Note: the PDK is modified. The flow below ran on IHP SG13G2 with a modified .lib file, in which the cells' delays, pin capacitances and power were randomly rescaled. The results are therefore not those of the original IHP SG13G2. The other PDK files (.lef, .gds, wire RC) are unchanged.

## src/rtl/game_flow_ctrl.sv

```systemverilog
// Game-flow controller: INIT/WAIT/PLAY/LOST/WON sequencing, ball slots, life bar,
// stage progression, block-map command arbitration and cleared-map detection.
// Optional PAUSE state is compiled in when GAME_PAUSE_EN is defined.
module game_flow_ctrl #(
    parameter int BALL_NUM  = 2,
    parameter int STAGE_NUM = 4,
    parameter int LIFE_NUM  = 6,
    parameter int ROWS      = 30,
    parameter int COLS      = 10,
    localparam int SBIT = (STAGE_NUM > 1) ? $clog2(STAGE_NUM) : 1,
    localparam int RBIT = (ROWS > 1) ? $clog2(ROWS) : 1,
    localparam int CBIT = (COLS > 1) ? $clog2(COLS) : 1
) (
    input  logic                clock,
    input  logic                reset,
    input  logic                start,
    input  logic                pause,
    input  logic                stage_ovr,
    input  logic [SBIT-1:0]     stage_sel,
    input  logic                bm_ready,
    input  logic [3:0]          bm_block,
    input  logic [BALL_NUM-1:0] ball_lost,
    input  logic [BALL_NUM-1:0] ball_hit,
    input  logic                give_ball,
    input  logic                drop_block,
    input  logic                btn_l,
    input  logic                btn_r,
    output logic [BALL_NUM-1:0] b_active,
    output logic                run,
    output logic                launch,
    output logic                bm_enable,
    output logic [1:0]          bm_func,
    output logic [RBIT-1:0]     bm_row,
    output logic [CBIT-1:0]     bm_col,
    output logic [SBIT-1:0]     bm_stage,
    output logic [SBIT-1:0]     stage,
    output logic [LIFE_NUM-1:0] hp,
    output logic                init,
    output logic                dead,
    output logic                win
);

    typedef enum logic [2:0] {
        S_INIT,
        S_WAIT,
        S_PLAY,
`ifdef GAME_PAUSE_EN
        S_PAUSE,
`endif
        S_LOST,
        S_WON
    } state_t;

    localparam logic [SBIT-1:0] LAST_STAGE = SBIT'(STAGE_NUM - 1);

    state_t                r_state;
    state_t                w_next;
    logic [SBIT-1:0]       r_stage;
    logic [LIFE_NUM-1:0]   r_hp;
    logic [BALL_NUM-1:0]   r_active;
    logic [RBIT-1:0]       r_row;
    logic [CBIT-1:0]       r_col;
    logic                  r_flag;
    logic                  r_launch;

    logic                  w_go;
    logic                  w_brk;
    logic                  w_first_cell;
    logic                  w_last_cell;
    logic                  w_empty;
    logic                  w_paused;
    logic                  w_load;
    logic                  w_clear;
    logic                  w_lose_life;
    logic                  w_enter_wait;
    logic [SBIT-1:0]       w_new_stage;

    assign w_go         = start & bm_ready;
    assign w_brk        = (bm_block != 4'd0) && (bm_block != 4'd1) && (bm_block != 4'd7);
    assign w_first_cell = (r_row == '0) && (r_col == '0);
    assign w_last_cell  = (r_row == RBIT'(ROWS - 1)) && (r_col == CBIT'(COLS - 1));
    assign w_empty      = w_last_cell && r_flag && !w_brk;

`ifdef GAME_PAUSE_EN
    assign w_paused = (r_state == S_PAUSE);
`else
    logic w_unused_pause;
    assign w_unused_pause = pause;
    assign w_paused       = 1'b0;
`endif

    assign w_load      = ((r_state == S_INIT) && w_go) ||
                         ((r_state == S_PLAY) && w_empty && (r_stage != LAST_STAGE));
    assign w_clear     = (r_state == S_PLAY) && (|ball_hit) && bm_ready;
    assign w_new_stage = stage_ovr ? stage_sel :
                         (r_state == S_INIT) ? '0 : r_stage + SBIT'(1);
    // Stage clear outranks ball loss, so the life is only taken when the map is not empty.
    assign w_lose_life  = (r_state == S_PLAY) && !w_empty && (r_active == '0) && r_hp[1];
    assign w_enter_wait = (w_next == S_WAIT) && (r_state != S_WAIT);

    always_ff @(posedge clock or posedge reset) begin
        if (reset) r_state <= S_INIT;
        else       r_state <= w_next;
    end

    always_comb begin
        w_next = r_state;
        case (r_state)
            S_INIT: if (w_go) w_next = S_WAIT;
            S_WAIT: if (w_go) w_next = S_PLAY;
            S_PLAY: begin
                if (w_empty)                w_next = (r_stage == LAST_STAGE) ? S_WON : S_WAIT;
                else if (r_active == '0)    w_next = r_hp[1] ? S_WAIT : S_LOST;
`ifdef GAME_PAUSE_EN
                else if (pause)             w_next = S_PAUSE;
`endif
            end
`ifdef GAME_PAUSE_EN
            S_PAUSE: if (pause) w_next = S_PLAY;
`endif
            default: w_next = r_state;
        endcase
    end

    always_comb begin
        bm_enable = 1'b1;
        bm_func   = 2'b00;
        if (w_load)                        bm_func = 2'b00;
        else if (w_clear)                  bm_func = 2'b01;
        else if (drop_block && !w_paused)  bm_func = 2'b11;
        else if (btn_l)                    bm_func = 2'b10;
        else if (btn_r)                    bm_func = 2'b11;
        else                               bm_enable = 1'b0;
        run  = (r_state == S_PLAY);
        init = (r_state == S_INIT);
        dead = (r_state == S_LOST);
        win  = (r_state == S_WON);
    end

    always_ff @(posedge clock or posedge reset) begin
        if (reset) begin
            r_stage  <= '0;
            r_hp     <= '1;
            r_active <= '0;
            r_launch <= 1'b0;
        end else begin
            r_launch <= (r_state == S_WAIT) && w_go;
            if (w_load)      r_stage <= w_new_stage;
            if (w_lose_life) r_hp    <= r_hp >> 1;
            if (w_enter_wait)                 r_active <= BALL_NUM'(1);
            else if (give_ball && !w_paused)  r_active <= '1;
            else if (r_state == S_PLAY)       r_active <= r_active & ~ball_lost;
        end
    end

    // The empty flag survives a frame only if every cell was valid, unbreakable and command-free.
    always_ff @(posedge clock or posedge reset) begin
        if (reset) begin
            r_row  <= '0;
            r_col  <= '0;
            r_flag <= 1'b0;
        end else begin
            if (r_col == CBIT'(COLS - 1)) begin
                r_col <= '0;
                r_row <= (r_row == RBIT'(ROWS - 1)) ? '0 : r_row + RBIT'(1);
            end else begin
                r_col <= r_col + CBIT'(1);
            end
            if (w_first_cell)                        r_flag <= bm_ready && !w_brk && !bm_enable;
            else if (w_brk || !bm_ready || bm_enable) r_flag <= 1'b0;
        end
    end

    assign b_active = r_active;
    assign launch   = r_launch;
    assign bm_row   = r_row;
    assign bm_col   = r_col;
    assign bm_stage = w_new_stage;
    assign stage    = r_stage;
    assign hp       = r_hp;

endmodule

```

## config.mk

```make
export PLATFORM = ihp-sg13g2
export DESIGN_NAME = game_flow_ctrl
export DESIGN_NICKNAME = d
export VERILOG_FILES = /design/src/rtl/game_flow_ctrl.sv
export SDC_FILE = /design/constraint.sdc
export NUM_CORES = 1
export LEC_CHECK = 0
export ABC_AREA = 1
export BUFFER_PORTS_ARGS = -buffer_cell sg13g2_buf_2
export CAP_MARGIN = 0
export CORE_AREA = 20 20 87 90
export CTS_BUF_LIST = sg13g2_buf_4 sg13g2_buf_8
export CTS_CLUSTER_SIZE = 4
export DETAILED_ROUTE_END_ITERATION = 12
export DIE_AREA = 0 0 107 110
export GPL_TIMING_DRIVEN = 0
export LIB_FILES = /design/modified/sg13g2_stdcell_typ_1p20V_25C.lib
export PLACE_DENSITY_LB_ADDON = 0.25
export SYNTH_ARGS = -nofsm -noshare
export SYNTH_HDL_FRONTEND = slang
export SYNTH_SLANG_ARGS = --single-unit
```

## constraint.sdc

```tcl
create_clock -name clock -period 0.89 [get_ports clock]
set_input_delay 0.178 -clock clock [delete_from_list [all_inputs] [get_ports clock]]
set_output_delay 0.178 -clock clock [all_outputs]
set_load 0.005 [all_outputs]
```

## ihp-sg13g2_excerpts/config.mk

```make
# Some lines of ihp-sg13g2/config.mk
# A value set with ?= is a default, which the design's own settings replace.
export DONT_USE_CELLS += \
sg13g2_lgcp_1 \
sg13g2_sighold \
sg13g2_slgcp_1 \
sg13g2_dfrbp_2
export MIN_ROUTING_LAYER    ?= Metal2
export MAX_ROUTING_LAYER    ?= Metal5
```

## ihp-sg13g2_excerpts/tech.lef

```lef
# Some lines of ihp-sg13g2/lef/sg13g2_tech.lef
LAYER Metal2
  TYPE ROUTING ;
  DIRECTION VERTICAL ;
  PITCH 0.48 ;
  WIDTH 0.20 ;
END Metal2
LAYER Metal3
  TYPE ROUTING ;
  DIRECTION HORIZONTAL ;
  PITCH 0.42 ;
  WIDTH 0.20 ;
END Metal3
LAYER Metal4
  TYPE ROUTING ;
  DIRECTION VERTICAL ;
  PITCH 0.48 ;
  WIDTH 0.20 ;
END Metal4
LAYER Metal5
  TYPE ROUTING ;
  DIRECTION HORIZONTAL ;
  PITCH 0.42 ;
  WIDTH 0.20 ;
END Metal5
# Some lines of ihp-sg13g2/lef/sg13g2_stdcell.lef
SITE CoreSite
  CLASS CORE ;
  SIZE 0.48 BY 3.78 ;
END CoreSite
```

## ihp-sg13g2_excerpts/setRC.tcl

```tcl
# Some lines of ihp-sg13g2/setRC.tcl
# kohm/um and pF/um, for estimates until the routed wires are extracted.
set_layer_rc -layer Metal2 -resistance 2.53519E-03 -capacitance 1.69121E-04
set_layer_rc -layer Metal3 -resistance 1.54329E-03 -capacitance 1.82832E-04
set_layer_rc -layer Metal4 -resistance 6.31424E-04 -capacitance 1.66454E-04
set_layer_rc -layer Metal5 -resistance 6.84051E-04 -capacitance 8.57431E-05
set_wire_rc -signal -resistance 2.07259E-03 -capacitance 1.73072E-04
set_wire_rc -clock -resistance 2.48603E-03 -capacitance 1.44812E-04
```

## ihp-sg13g2_excerpts/modified/cells.lib

```liberty
/* modified .lib (not the original values) */
/* Excerpt of the modified library that the flow read. It holds, for a selection of cell families,
   the type with the most instances after synthesis (run 1). It also covers part of the worst setup
   path after layout (run 1). Delay tables are given for some arcs of that path, cut to the rows and
   columns near its slews and loads. The other tables are samples, cut to their first index points.
   Other cells, attributes and tables are omitted. */
/* /design/modified/sg13g2_stdcell_typ_1p20V_25C.lib (modified) */
library (sg13g2_stdcell_typ_1p20V_25C) {
  delay_model : table_lookup;
  capacitive_load_unit (1,pf);
  leakage_power_unit : "1pW";
  time_unit : "1ns";
  voltage_unit : "1V";
  nom_voltage : 1.2;
  power_lut_template (POWER_7x7ds1) {
    variable_1 : input_transition_time;
    variable_2 : total_output_net_capacitance;
  }
  lu_table_template (TIMING_DELAY_7x7ds1) {
    variable_1 : input_net_transition;
    variable_2 : total_output_net_capacitance;
  }
  power_lut_template (passive_POWER_7x1ds1) {
    variable_1 : input_transition_time;
  }
  cell (sg13g2_a21oi_1) {
    area : 9.072;
    cell_leakage_power : 67.5414;
    pin (Y) {
      direction : "output";
      function : "!((A1*A2)+B1)";
      timing () {
        related_pin : "A1";
        timing_sense : negative_unate;
        timing_type : combinational;
        cell_rise (TIMING_DELAY_7x7ds1) {
          index_1 ("0.0186, 0.0966");
          index_2 ("0.001, 0.0234, 0.039");
          values ( \
            "0.0248624, 0.0947126, 0.14243", \
            "0.0385033, 0.111916, 0.159858" \
          );
        }
      }
    }
    pin (A1) {
      direction : "input";
      capacitance : 0.002381;
      rise_capacitance : 0.00235888;
      fall_capacitance : 0.00240312;
    }
    pin (A2) {
      direction : "input";
      capacitance : 0.0024091;
      rise_capacitance : 0.0024457;
      fall_capacitance : 0.0023725;
    }
    pin (B1) {
      direction : "input";
      capacitance : 0.00227385;
      rise_capacitance : 0.00232955;
      fall_capacitance : 0.00221815;
    }
  }
  cell (sg13g2_buf_2) {
    area : 9.072;
    pin (X) {
      direction : "output";
      function : "A";
      timing () {
        related_pin : "A";
        timing_sense : positive_unate;
        timing_type : combinational;
        cell_fall (TIMING_DELAY_7x7ds1) {
          index_1 ("0.0186, 0.0966");
          index_2 ("0.001, 0.0468, 0.078");
          values ( \
            "0.0573848, 0.115214, 0.148244", \
            "0.091489, 0.15054, 0.18365" \
          );
        }
      }
    }
    pin (A) {
      direction : "input";
      capacitance : 0.00201683;
      rise_capacitance : 0.00205051;
      fall_capacitance : 0.00198315;
    }
  }
  cell (sg13g2_dfrbpq_1) {
    area : 48.9888;
    cell_leakage_power : 393.097;
    pin (Q) {
      direction : "output";
      function : "IQ";
    }
    pin (CLK) {
      direction : "input";
      capacitance : 0.00290816;
      rise_capacitance : 0.00311782;
      fall_capacitance : 0.00266357;
      internal_power () {
        rise_power (passive_POWER_7x1ds1) {
          index_1 ("0.0186, 0.0966, 0.174");
          values ( \
            "0.00872697, 0.0084218, 0.00844265" \
          );
        }
      }
    }
    pin (D) {
      direction : "input";
      capacitance : 0.0014906;
      rise_capacitance : 0.00148001;
      fall_capacitance : 0.00150121;
    }
    pin (RESET_B) {
      direction : "input";
      capacitance : 0.00534099;
      rise_capacitance : 0.00535142;
      fall_capacitance : 0.0053323;
    }
    ff (IQ,IQN) {
      clear : "RESET_B'";
      clocked_on : "CLK";
      next_state : "D";
    }
  }
  cell (sg13g2_dfrbpq_2) {
    area : 50.8032;
    pin (Q) {
      direction : "output";
      function : "IQ";
      timing () {
        related_pin : "CLK";
        timing_sense : non_unate;
        timing_type : rising_edge;
        cell_fall (TIMING_DELAY_7x7ds1) {
          index_1 ("0.0186, 0.0966, 0.174");
          index_2 ("0.001, 0.0468");
          values ( \
            "0.131769, 0.181044", \
            "0.161455, 0.210672", \
            "0.181454, 0.230667" \
          );
        }
      }
    }
    pin (CLK) {
      direction : "input";
      capacitance : 0.00291801;
      rise_capacitance : 0.00312802;
      fall_capacitance : 0.002673;
    }
    pin (D) {
      direction : "input";
      capacitance : 0.00149444;
      rise_capacitance : 0.001484;
      fall_capacitance : 0.0015049;
    }
    pin (RESET_B) {
      direction : "input";
      capacitance : 0.00538726;
      rise_capacitance : 0.00539813;
      fall_capacitance : 0.00537819;
    }
    ff (IQ,IQN) {
      clear : "RESET_B'";
      clocked_on : "CLK";
      next_state : "D";
    }
  }
  cell (sg13g2_inv_1) {
    area : 5.4432;
    cell_leakage_power : 23.9412;
    pin (Y) {
      direction : "output";
      function : "!(A)";
      internal_power () {
        related_pin : "A";
        rise_power (POWER_7x7ds1) {
          index_1 ("0.0186, 0.0966");
          index_2 ("0.001, 0.0234, 0.039");
          values ( \
            "0.00100212, 0.00128867, 0.00128473", \
            "0.00100183, 0.00112916, 0.00117976" \
          );
        }
      }
    }
    pin (A) {
      direction : "input";
      capacitance : 0.00232263;
      rise_capacitance : 0.00236455;
      fall_capacitance : 0.00228073;
    }
  }
  cell (sg13g2_inv_2) {
    area : 7.2576;
    pin (Y) {
      direction : "output";
      function : "!(A)";
      timing () {
        related_pin : "A";
        timing_sense : negative_unate;
        timing_type : combinational;
        cell_fall (TIMING_DELAY_7x7ds1) {
          index_1 ("0.0186, 0.0966");
          index_2 ("0.001, 0.0468");
          values ( \
            "0.0117659, 0.0487335", \
            "0.0232683, 0.0797293" \
          );
        }
      }
    }
    pin (A) {
      direction : "input";
      capacitance : 0.00459665;
      rise_capacitance : 0.00467888;
      fall_capacitance : 0.00451441;
    }
  }
  cell (sg13g2_nand2_1) {
    area : 7.2576;
    cell_leakage_power : 50.3723;
    pin (Y) {
      direction : "output";
      function : "!(A*B)";
    }
    pin (A) {
      direction : "input";
      capacitance : 0.00303023;
      rise_capacitance : 0.00307402;
      fall_capacitance : 0.00298643;
    }
    pin (B) {
      direction : "input";
      capacitance : 0.00312703;
      rise_capacitance : 0.00325083;
      fall_capacitance : 0.00300321;
    }
  }
  cell (sg13g2_nand2_2) {
    area : 10.8864;
    pin (Y) {
      direction : "output";
      function : "!(A*B)";
      timing () {
        related_pin : "B";
        timing_sense : negative_unate;
        timing_type : combinational;
        cell_fall (TIMING_DELAY_7x7ds1) {
          index_1 ("0.0186, 0.0966");
          index_2 ("0.001, 0.0468");
          values ( \
            "0.0218009, 0.0865703", \
            "0.0372811, 0.110599" \
          );
        }
      }
    }
    pin (A) {
      direction : "input";
      capacitance : 0.0058712;
      rise_capacitance : 0.00596843;
      fall_capacitance : 0.00577398;
    }
    pin (B) {
      direction : "input";
      capacitance : 0.00599879;
      rise_capacitance : 0.00624993;
      fall_capacitance : 0.00574765;
    }
  }
  cell (sg13g2_nor2_1) {
    area : 7.2576;
    cell_leakage_power : 48.0956;
    pin (Y) {
      direction : "output";
      function : "!(A+B)";
      internal_power () {
        related_pin : "B";
        rise_power (POWER_7x7ds1) {
          index_1 ("0.0186, 0.0966, 0.174");
          index_2 ("0.001, 0.0234, 0.039");
          values ( \
            "0.00259791, 0.00308382, 0.00308673", \
            "0.00250089, 0.00278923, 0.00283054", \
            "0.0026801, 0.00276351, 0.00278565" \
          );
        }
      }
    }
    pin (A) {
      direction : "input";
      capacitance : 0.00234132;
      rise_capacitance : 0.00231938;
      fall_capacitance : 0.00236327;
    }
    pin (B) {
      direction : "input";
      capacitance : 0.00224768;
      rise_capacitance : 0.00230443;
      fall_capacitance : 0.00219091;
    }
  }
  cell (sg13g2_nor4_2) {
    area : 21.7728;
    pin (Y) {
      direction : "output";
      function : "!(A+B+C+D)";
      timing () {
        related_pin : "D";
        timing_sense : negative_unate;
        timing_type : combinational;
        cell_rise (TIMING_DELAY_7x7ds1) {
          index_1 ("0.0186, 0.0966");
          index_2 ("0.001, 0.0468");
          values ( \
            "0.0317556, 0.173356", \
            "0.044134, 0.186421" \
          );
        }
      }
    }
    pin (A) {
      direction : "input";
      capacitance : 0.00443434;
      rise_capacitance : 0.00438311;
      fall_capacitance : 0.00448556;
    }
    pin (B) {
      direction : "input";
      capacitance : 0.00440221;
      rise_capacitance : 0.00438885;
      fall_capacitance : 0.00441556;
    }
    pin (C) {
      direction : "input";
      capacitance : 0.00436749;
      rise_capacitance : 0.00438912;
      fall_capacitance : 0.00434586;
    }
    pin (D) {
      direction : "input";
      capacitance : 0.00426116;
      rise_capacitance : 0.00440338;
      fall_capacitance : 0.00411893;
    }
  }
  cell (sg13g2_o21ai_1) {
    area : 9.072;
    cell_leakage_power : 58.2544;
    pin (Y) {
      direction : "output";
      function : "!((A1+A2)*B1)";
      timing () {
        related_pin : "A1";
        timing_sense : negative_unate;
        timing_type : combinational;
        cell_rise (TIMING_DELAY_7x7ds1) {
          index_1 ("0.0186, 0.0966");
          index_2 ("0.001, 0.0234");
          values ( \
            "0.0360944, 0.120759", \
            "0.0514881, 0.138257" \
          );
        }
      }
    }
    pin (A1) {
      direction : "input";
      capacitance : 0.00276467;
      rise_capacitance : 0.00284063;
      fall_capacitance : 0.00268871;
    }
    pin (A2) {
      direction : "input";
      capacitance : 0.00273929;
      rise_capacitance : 0.00289258;
      fall_capacitance : 0.002586;
    }
    pin (B1) {
      direction : "input";
      capacitance : 0.0026319;
      rise_capacitance : 0.00270569;
      fall_capacitance : 0.0025581;
    }
  }
  cell (sg13g2_xnor2_1) {
    area : 14.5152;
    cell_leakage_power : 109.07;
    pin (Y) {
      direction : "output";
      function : "!(A^B)";
      timing () {
        related_pin : "A";
        timing_sense : non_unate;
        timing_type : combinational;
        cell_rise (TIMING_DELAY_7x7ds1) {
          index_1 ("0.0186, 0.0966");
          index_2 ("0.001, 0.0234");
          values ( \
            "0.0516763, 0.177094", \
            "0.0778409, 0.207654" \
          );
        }
      }
    }
    pin (A) {
      direction : "input";
      capacitance : 0.00539692;
      rise_capacitance : 0.00542878;
      fall_capacitance : 0.00536506;
    }
    pin (B) {
      direction : "input";
      capacitance : 0.00488478;
      rise_capacitance : 0.00490523;
      fall_capacitance : 0.00486433;
    }
  }
}
```

Results with the modified .lib:
======== Use of the excerpt's cells after synthesis (run 1) ========
cells by type
  library cell      number  total area (um2)
  inv_1             35      190.5
  nor2_1            29      210.5
  dfrbpq_1          24      1,175.7
  a21oi_1           16      145.2
  nand2_1           8       58.1
  nand2_2           5       54.4
  inv_2             5       36.3
  o21ai_1           2       18.1
  nor4_2            1       21.8
  xnor2_1           1       14.5
  other types (11)  38      419.1
  total             164     2,344.1

======== Worst setup path after layout (run 1), arc by arc ========
With extracted wires. A load is pins plus wire; the timer also models wire resistance, so a delay can differ from the table's value at that load.
launch
  kind .................................... register -> output
  launch clock arrival .................... 0.1711 ns
arc by arc
  library cell  pins      edge in and out  input wire delay (ns)  input slew (ns)  fanout  load capacitance (pF)  arc delay (ns)  output arrival (ns)
  dfrbpq_2      CLK -> Q  rise -> fall     0.0000                 0.0384           4       0.0166                 0.1560          0.3271
  nor2_2        A -> Y    fall -> rise     0.0002                 0.0303           3       0.0151                 0.0436          0.3710
  inv_2         A -> Y    rise -> fall     0.0002                 0.0410           1       0.0052                 0.0189          0.3900
  nor3_2        C -> Y    fall -> rise     0.0000                 0.0120           1       0.0089                 0.0407          0.4308
  nand2_2       B -> Y    rise -> fall     0.0001                 0.0456           3       0.0119                 0.0432          0.4741
  nor4_2        D -> Y    fall -> rise     0.0001                 0.0327           1       0.0058                 0.0488          0.5230
  nor2_2        A -> Y    rise -> fall     0.0001                 0.0560           5       0.0184                 0.0319          0.5549
  inv_1         A -> Y    fall -> rise     0.0002                 0.0231           2       0.0081                 0.0289          0.5840
  nor3_1        C -> Y    rise -> fall     0.0001                 0.0273           1       0.0049                 0.0182          0.6023
  buf_2         A -> X    fall -> fall     0.0001                 0.0189           1       0.0097                 0.0685          0.6708
end of the path
  data arrival time ....................... 0.6710 ns
  data required time ...................... 0.7120 ns
  path slack .............................. 0.0410 ns

Results with the modified .lib:
==> flow_metrics.env, run 1 <==
export IMPL_fp_dieH_um=110
export IMPL_leakage_nw=47.2
export IMPL_ctsLongestPathBuffers=2
export IMPL_final_common_cell="buf_2"
export IMPL_hold_class="input pin to flop"
export IMPL_layout_nets=257
export IMPL_finalSetupViolCount=0
export IMPL_utilization=0.700
export IMPL_synthesis_area_mm2=0.00234
export IMPL_portBuffers=47
export IMPL_vias=1226
export IMPL_syn_nets=184
export IMPL_fmax_mhz=1180
export IMPL_worst_setup_path_type="flop to primary output"
export IMPL_seqPwrFrac=0.589
export IMPL_ys_seq_area_frac=0.502
export IMPL_relSlewSlack=0.914
export IMPL_drv_fanout=0
export IMPL_end_kind="primary output"
export IMPL_fin_area_mm2=0.00300
export IMPL_startpoint_type="flop"
export IMPL_grt_pass1_vias=1156
export IMPL_synth_cell_types=21
export IMPL_comb_power_share=0.263
export IMPL_crit_fanout=5
export IMPL_drv_slew=0
export IMPL_placed_cell_area_mm2=0.00279
export IMPL_cp_data_required_time_ns=0.71
export IMPL_gp_congestion=0.492
export IMPL_min_period_over_period=0.954
export IMPL_cts_inserted_buffers=5
export IMPL_dpl_worst_slack_ns=-0.0209
export IMPL_dpl_hpwl_mm=3.92
export IMPL_io_pins=49
export IMPL_cts_hold_buf=0
export IMPL_swShare=0.278
export IMPL_clk_pin_slew_ns=0.04
export IMPL_tap_cells=0
export IMPL_cts_tree="built"
export IMPL_grt_antenna_before_repair=0
export IMPL_start_util=0.547
export IMPL_p_clk_frac=0.147
export IMPL_power_switching_w=0.000705
export IMPL_p_int_w=0.00183
export IMPL_cts_htree_levels=2
export IMPL_synth_cells=164
export IMPL_detail_route_iter0_violations=35
export IMPL_worst_slew_pin_slew_ns=0.215
export IMPL_ys_warn_count=1
export IMPL_ys_ff_latch=24
export IMPL_power_w=0.00253
export IMPL_max_cap_violations=0
export IMPL_wirelength_mm=5.06
export IMPL_core_area_mm2=0.00429
export IMPL_fin_skew_ns=0.00442
export IMPL_fp_dieW_um=107
export IMPL_wl_metal3_mm=2.08
export IMPL_drive_gt1_frac=0.370
export IMPL_ant_nets=0
export IMPL_avgViaCountPerCell=5.22
export IMPL_track_usage=0.0580
export IMPL_drc_errors=0
export IMPL_cts_root_buf="buf_4"
export IMPL_final_cell_mix="buf_2, inv_1, nor2_1, buf_1, a21oi_1"
export IMPL_grt_pass1_wl_mm=7.43
export IMPL_diodes=0
export IMPL_timing_hold_ws_ns=0.117
export IMPL_area_growth_pct=28.0
export IMPL_powerDensity_mw_per_mm2=844
export IMPL_arrival_ns=0.67
export IMPL_clk_latency_ns=0.18
export IMPL_dieArea_mm2=0.0118
export IMPL_wl_per_cell_um=21.5
export IMPL_worst_slack_ns=0.0411
export IMPL_hold_viol_final=0
export IMPL_num_rows=17
export IMPL_dr_pass1_iters=4
export IMPL_status="finished, final reports clean"
export IMPL_wl_metal4_um=68
export IMPL_fin_crit_ns=0.849
export IMPL_wl_metal2_mm=2.91
export IMPL_ir_drop_v=0.00638
export IMPL_clkSinkCount=24
export IMPL_gr_total_overflow=0
export IMPL_grt_max_degree=9
export IMPL_synth_area_per_cell_um2=14.3
==> final cells by class <==
cell class                      instances  area (um2)
Clock buffer                            5        72.6
Fill cell                             223        1290
Inverter                               40         229
Multi-Input combinational cell        100         942
Sequential cell                        24        1190
Timing Repair Buffer                   66         564
==> routing by layer <==
metal   up-vias  share of wire  GRT usage
Metal2      527           0.57      0.148
Metal1      675              -          -
Metal3       24           0.41     0.0901
Metal5        -              0          0
Metal4        0          0.013          0
==> critical path: stages (launching register included) <==
cell and delay (ns):
dfrbpq_2 0.16, nor2_2 0.04, inv_2 0.02, nor3_2 0.04, nand2_2 0.04, nor4_2 0.05, nor2_2 0.03, inv_1 0.03
nor3_1 0.02, buf_2 0.07
==> state kept, by name, summed over array words and instances (netlist names) <==
signal	flops
hp	6
bm_row	5
bm_col	4
r_state	3
b_active	2
stage	2
launch	1
r_flag	1
==> worst paths after layout <==
| check | startpoint | end | slack [ns] | cells past startpoint |
|---|---|---|---|---|
| max | bm_col[2] | bm_func[1] | 0.04 | 9 |
| min | give_ball | b_active[1] | 0.12 | 3 |
| max reg2reg | bm_col[2] | b_active[0] | 0.25 | 12 |
| min reg2reg | hp[0] | hp[0] | 0.19 | 2 |
| max in group asynchronous | reset | hp[2] | 0.16 | 4 |
| min in group asynchronous | reset | stage[0] | 0.21 | 2 |
==> repair_timing <==
action / 4_1_cts / 5_1_grt
setup buffers: 0 / 16
endpoints found under the setup margin: 3 / 3
gates resized for setup: 2 / 9
pin swaps: 0 / 4
==> synthesized netlist by cell type (all sizes together) <==
master | count | area share
nand4 | 1 | 0.0046
dfrbpq | 24 | 0.50
nand3 | 2 | 0.0077
nor3 | 13 | 0.060
xnor2 | 1 | 0.0062
nand3b | 1 | 0.0054
a21o | 2 | 0.011
nor4 | 3 | 0.019
nor2b | 5 | 0.019
nand2 | 13 | 0.048
inv | 40 | 0.097
nor2 | 35 | 0.12
a22oi | 2 | 0.0093
o21ai | 2 | 0.0077
a21oi | 20 | 0.087
==> metrics by stage <==
step / std cells / setup TNS, ns
after floorplan: 164 / 0
after global placement: 211 / 0
after detailed placement: 214 / -0.233
after CTS: 219 / 0
after global routing: 235 / -0.0612
final: 235 / 0
==> cell families after synthesis <==
logic type,Yosys count,synth area share
simple gates,73,0.281
buf+inv,40,0.0968
compound gates,26,0.115
flops,24,0.502
xor+xnor,1,0.00619
==> power groups by stage <==
stage,registers [W],clock network [W],logic (W)
final,0.00149,0.000373,0.000667
after global routing,0.00151,0.000427,0.000783
after CTS,0.00148,0.000379,0.000672
after detailed placement,0.00149,0,0.000676
after global placement,0.00148,0,0.000640
after floorplan,0.00147,0,0.000377
(Power assumes the default switching activity.)
==> run 2, diff against run 1 <==
ABC_AREA = unset   (was 1)
CORE_AREA = 20 20 88 91   (was 20 20 87 90)
DIE_AREA = 0 0 108 111   (was 0 0 107 110)
Results with the modified .lib:
==> run 2 against run 1 <==
The run now ends with setup timing unresolved. Worst setup slack lost 0.083 ns. Synthesized cell count decreased by 10%. Cell count fell by 6.4%. Combinational power shrank 90%. Maximum frequency down 8.9%. Sequential power down 26%. Design area shrank 0.36%. Core utilization fell by 5.1 points. Wire length rose by 2.6%. Global-route usage is 0.45 points higher. Sequential share of layout area barely moved. Flip-flop and latch count unchanged. Critical path type unchanged. Critical endpoint is now bm_enable. Highest routed layer unchanged.
==> flow_metrics.env, run 2 <==
export IMPL_status="complete, but fails checks"
export IMPL_violations="setup timing"
export IMPL_p_clk_frac=0.242
export IMPL_wirelength_mm=5.19
export IMPL_relSlewSlack=0.906
export IMPL_hold_class="input pin to flop"
export IMPL_timing_hold_ws_ns=0.118
export IMPL_io_pins=49
export IMPL_finalSetupViolCount=3
export IMPL_reg2reg_depth=7
export IMPL_end_kind="primary output"
export IMPL_crit_fanout=4
export IMPL_diodes=0
export IMPL_track_usage=0.0625
export IMPL_gp_congestion=0.579
export IMPL_fin_skew_ns=0.00257
export IMPL_dieArea_mm2=0.0120
export IMPL_start_util=0.511
export IMPL_fp_dieW_um=108
export IMPL_synthesis_area_mm2=0.00235
export IMPL_grt_pass1_wl_mm=8.16
export IMPL_synthFlopType="dfrbpq_1"
export IMPL_detail_route_iter0_violations=104
export IMPL_synth_area_leader_cell="dfrbpq_1"
export IMPL_min_period_over_period=1.05
export IMPL_num_rows=18
export IMPL_cp_slowest_cell="dfrbpq_2"
export IMPL_synthTopCellsByCount="dfrbpq_1, inv_1, nand2_1"
export IMPL_dpl_hpwl_mm=4.00
export IMPL_fillCellCount=243
export IMPL_area_growth_pct=27.1
export IMPL_cp_data_required_time_ns=0.71
export IMPL_synth_cell_types=26
export IMPL_arrival_ns=0.75
export IMPL_clkSinkCount=24
export IMPL_hold_viol_final=0
export IMPL_core_area_mm2=0.00460
export IMPL_ys_ff_latch=24
export IMPL_synthTopCellsByArea="dfrbpq_1, o21ai_1, nand2_1, inv_1, and2_1"
export IMPL_avgViaCountPerCell=5.67
export IMPL_fmax_mhz=1070
export IMPL_cp_depth=6
export IMPL_ys_seq_area_frac=0.500
export IMPL_largest_reg_flops=6
export IMPL_top_layer="Metal4"
export IMPL_portBuffers=47
export IMPL_ys_warn_count=1
export IMPL_cts_htree_levels=2
export IMPL_p_int_w=0.00128
export IMPL_cp_top_family="simple AND/OR/NAND/NOR gates"
export IMPL_seqPwrFrac=0.713
export IMPL_cts_hold_buf=0
export IMPL_dr_pass1_iters=4
export IMPL_cp_slowest_stage_delay_ns=0.15
export IMPL_drv_slew=0
export IMPL_cts_root_buf="buf_4"
export IMPL_synth_most_common_cell="dfrbpq_1"
export IMPL_rrSetupSlack_ns=0.08
export IMPL_drc_errors=0
export IMPL_fp_dieH_um=111
export IMPL_tap_cells=0
export IMPL_utilization=0.649
export IMPL_power_switching_w=0.000269
export IMPL_drv_fanout=0
export IMPL_clk_pin_slew_ns=0.04
export IMPL_fin_crit_ns=0.932
export IMPL_syn_nets=167
export IMPL_synth_top_area_frac=0.500
export IMPL_ctsLongestPathBuffers=2
export IMPL_grt_antenna_before_repair=0
export IMPL_comb_power_share=0.045
export IMPL_cts_inserted_buffers=5
export IMPL_drive_gt1_frac=0.309
export IMPL_leakage_nw=57.1
export IMPL_clk_latency_ns=0.18
export IMPL_worst_slew_pin_slew_ns=0.236
export IMPL_final_common_cell="buf_2"
export IMPL_cts_tree="built"
export IMPL_wl_metal4_um=182
export IMPL_grt_max_degree=9
export IMPL_cpMostUsedCell="and2_1"
export IMPL_final_cell_mix="buf_2, buf_1, inv_1, dfrbpq_1"
export IMPL_wl_metal2_mm=2.77
export IMPL_vias=1248
export IMPL_swShare=0.173
export IMPL_max_cap_violations=0
export IMPL_ir_drop_v=0.00721
export IMPL_powerDensity_mw_per_mm2=519
export IMPL_worst_slack_ns=-0.0417
export IMPL_grt_pass1_vias=1261
export IMPL_crit_chain="and2_1 -> and2_2 -> and2_1 -> a22oi_1 -> nand3_1 -> buf_2"
export IMPL_wl_per_cell_um=23.6
export IMPL_crit_buf_inv=1
export IMPL_ant_nets=0
export IMPL_gr_total_overflow=0
export IMPL_dpl_worst_slack_ns=-0.0349
export IMPL_hold_depth=3
export IMPL_rsz0062_at_grt="yes"
export IMPL_synth_cells=147
export IMPL_fin_setup_tns_ns=-0.0871
export IMPL_synth_area_per_cell_um2=16.0
export IMPL_layout_nets=242
export IMPL_wl_metal3_mm=2.24
export IMPL_worst_setup_path_type="flop to primary output"
export IMPL_startpoint_type="flop"
==> run 2: layer usage <==
metal	up-vias	track usage
Metal5	-	0
Metal4	0	0
Metal3	37	0.0928
Metal2	547	0.169
Metal1	664	-
==> run 2: cell families after synthesis <==
family,count (synthesis),synth area share
AND/OR/NAND/NOR,61,0.232
AO/OA/AOI/OAI,32,0.136
buffers and inverters,21,0.0686
XOR/XNOR,4,0.0247
flip-flops,24,0.500
multiplexers,5,0.0386
==> run 2: layout make-up <==
| class | count | area, um2 | area share |
|---|---|---|---|
| clock buffer | 5 | 72.6 | 0.0243 |
| multi-input combinational | 102 | 1030 | 0.343 |
| timing repair buffer | 71 | 602 | 0.201 |
| inverter | 18 | 99.8 | 0.0334 |
| sequential | 24 | 1190 | 0.398 |
==> run 2: power groups by stage <==
| stage | Clock, W | Sequential [W] | Combinational (W) |
|---|---|---|---|
| after floorplan | 0 | 0.00111 | 0.0000256 |
| after detailed placement | 0 | 0.00111 | 0.0000675 |
| after CTS | 0.000384 | 0.00110 | 0.0000705 |
| final | 0.000375 | 0.00111 | 0.0000700 |
| after global routing | 0.000424 | 0.00110 | 0.0000776 |
| after global placement | 0 | 0.00111 | 0.0000587 |
==> run 2: what timing repair did <==
| item | in CTS | in global routing |
|---|---|---|
| setup buffers | 16 | 7 |
| resized for setup | 9 | 4 |
| pin swaps | 4 | 5 |
| endpoints found under the setup margin | 3 | 6 |
==> run 2: tightest hold or removal path: stages <==
cell and delay, ns:
buf_2 0.06, a21oi_1 0.02, a21oi_1 0.02
==> run 2: final timing paths <==
check	startpoint	end
worst min-delay path	give_ball	b_active[1]
worst min register to register	r_flag	r_flag
max in group asynchronous	reset	hp[3]
min in group asynchronous	reset	hp[5]
worst max-delay path	bm_row[4]	bm_enable
worst max register to register	bm_col[1]	b_active[0]
==> run 2: through the flow <==
stage                     cell area [um2]  total power, W  instances
after floorplan                      2350         0.00114        147
after global placement               2780         0.00117        194
after detailed placement             2820         0.00118        199
after CTS                            3010         0.00156        219
after global routing                 2990         0.00161        220
final                                2990         0.00155        220
==> run 3, diff against run 2 <==
SKIP_LAST_GASP = 1   (was unset)
Results with the modified .lib:
==> run 3 against run 2 <==
Highest routed layer unchanged. Critical path depth unchanged. Register-to-register slack hardly changed. The run still ends with setup timing unresolved. Sequential share of layout area hardly changed. Sequential power is essentially flat. Die area is the same. Core utilization about the same.
==> flow_metrics.env, run 3 (same netlist as run 2, synthesis figures left out) <==
export IMPL_arrival_ns=0.75
export IMPL_wirelength_mm=5.21
export IMPL_grt_pass1_wl_mm=8.18
export IMPL_reg2reg_from="bm_col[1]"
export IMPL_hold_viol_final=0
export IMPL_fin_skew_ns=0.00294
export IMPL_diodes=0
export IMPL_crit_chain="and2_1 -> and2_2 -> and2_1 -> a22oi_1 -> nand3_1 -> buf_2"
export IMPL_min_period_over_period=1.05
export IMPL_reg2reg_to="b_active[0]"
export IMPL_dpl_worst_slack_ns=-0.0349
export IMPL_tap_cells=0
export IMPL_startpoint_type="flop"
export IMPL_finalSetupViolCount=3
export IMPL_dieArea_mm2=0.0120
export IMPL_cp_data_required_time_ns=0.71
export IMPL_area_growth_pct=27.0
export IMPL_status="complete, but fails checks"
export IMPL_num_rows=18
export IMPL_gr_total_overflow=0
export IMPL_ant_nets=0
export IMPL_crit_start="bm_row[4]"
export IMPL_fillCellCount=243
export IMPL_cp_depth=6
export IMPL_cp_slowest_stage_delay_ns=0.15
export IMPL_grt_max_degree=9
export IMPL_cp_top_family="simple AND/OR/NAND/NOR gates"
export IMPL_powerDensity_mw_per_mm2=520
export IMPL_fin_crit_ns=0.931
export IMPL_fp_dieW_um=108
export IMPL_core_area_mm2=0.00460
export IMPL_fp_dieH_um=111
export IMPL_vias=1252
export IMPL_layout_nets=242
export IMPL_largest_reg_flops=6
export IMPL_reg2reg_depth=7
export IMPL_crit_buf_inv=1
export IMPL_cts_hold_buf=0
export IMPL_wl_per_cell_um=23.7
export IMPL_hold_depth=3
export IMPL_cts_inserted_buffers=5
export IMPL_cpMostUsedCell="and2_1"
export IMPL_io_pins=49
export IMPL_drv_slew=0
export IMPL_dpl_hpwl_mm=4.00
export IMPL_gp_congestion=0.579
export IMPL_worst_setup_path_type="flop to primary output"
export IMPL_drc_errors=0
export IMPL_ctsLongestPathBuffers=2
export IMPL_track_usage=0.0626
export IMPL_drv_fanout=0
export IMPL_clk_pin_slew_ns=0.04
export IMPL_detail_route_iter0_violations=94
export IMPL_avgViaCountPerCell=5.69
export IMPL_grt_antenna_before_repair=0
export IMPL_rsz0062_at_grt="yes"
export IMPL_start_util=0.511
export IMPL_portBuffers=47
export IMPL_ir_drop_v=0.00727
export IMPL_utilization=0.649
export IMPL_violations="setup timing"
export IMPL_grt_pass1_vias=1264
export IMPL_relSlewSlack=0.906
export IMPL_crit_path_end="bm_enable"
export IMPL_hp_start="give_ball"
export IMPL_final_common_cell="buf_2"
export IMPL_max_cap_violations=0
export IMPL_worst_slew_pin_slew_ns=0.236
export IMPL_leakage_nw=57.1
export IMPL_fmax_mhz=1070
export IMPL_dr_pass1_iters=4
export IMPL_cp_slowest_cell="dfrbpq_2"
export IMPL_final_cell_mix="buf_2, buf_1, inv_1, dfrbpq_1"
export IMPL_cts_root_buf="buf_4"
export IMPL_crit_fanout=4
export IMPL_drive_gt1_frac=0.305
export IMPL_rrSetupSlack_ns=0.07
export IMPL_end_kind="primary output"
export IMPL_cts_htree_levels=2
export IMPL_cts_tree="built"
export IMPL_clkSinkCount=24
export IMPL_clk_latency_ns=0.18
export IMPL_hold_class="input pin to flop"
export IMPL_worst_slack_ns=-0.0413
-- run 3: how the worst min path moves through the flow --
stage                     slack (ns)     endpoint
after detailed placement        0.20        hp[0]
after CTS                       0.11  b_active[1]
after global routing            0.11  b_active[1]
after floorplan                 0.18       r_flag
after global placement          0.18        hp[0]
final                           0.12  b_active[1]
-- run 3: final cells by class --
cell class | count | area (um2) | area share
Multi-Input combinational cell | 102 | 1030 | 0.343
Inverter | 18 | 99.8 | 0.0334
Timing Repair Buffer | 71 | 601 | 0.201
Sequential cell | 24 | 1190 | 0.398
Clock buffer | 5 | 72.6 | 0.0243
-- run 3: where the power goes --
group	switching (W)	total [W]	internal, W
combinational	0.0000406	0.0000699	0.0000293
sequential	0.0000000000000000000743	0.00111	0.00111
clock	0.000230	0.000378	0.000147
total	0.000271	0.00155	0.00128
-- run 3: tightest hold or removal path, cell delays in order --
cell	delay, ns
buf_2	0.06
a21oi_1	0.02
a21oi_1	0.02
-- run 3: per-stage QoR --
step,setup TNS [ns],instances,power (W),area (um2),hold slack [ns]
final,-0.0851,220,0.00155,2990,0.118
after global routing,-0.262,220,0.00161,2990,0.107
after CTS,-0.143,219,0.00156,3010,0.111
after detailed placement,-0.0960,199,0.00118,2820,0.196
after global placement,-0.0734,194,0.00117,2780,0.184
after floorplan,0,147,0.00114,2350,0.185
-- run 3: routing by layer --
layer / global-route usage / vias up / routed length [um]
Metal1: - / 663 / -
Metal4: 0 / 0 / 279
Metal3: 0.0931 / 49 / 2230
Metal2: 0.169 / 540 / 2700
Metal5: 0 / - / 0
-- run 3: repair_timing --
item                                    in CTS  in global routing
gates resized for setup                      8                  3
cloned                                       0                  0
setup buffers                               16                  7
endpoints found under the setup margin       3                  6
pin swaps                                    3                  5
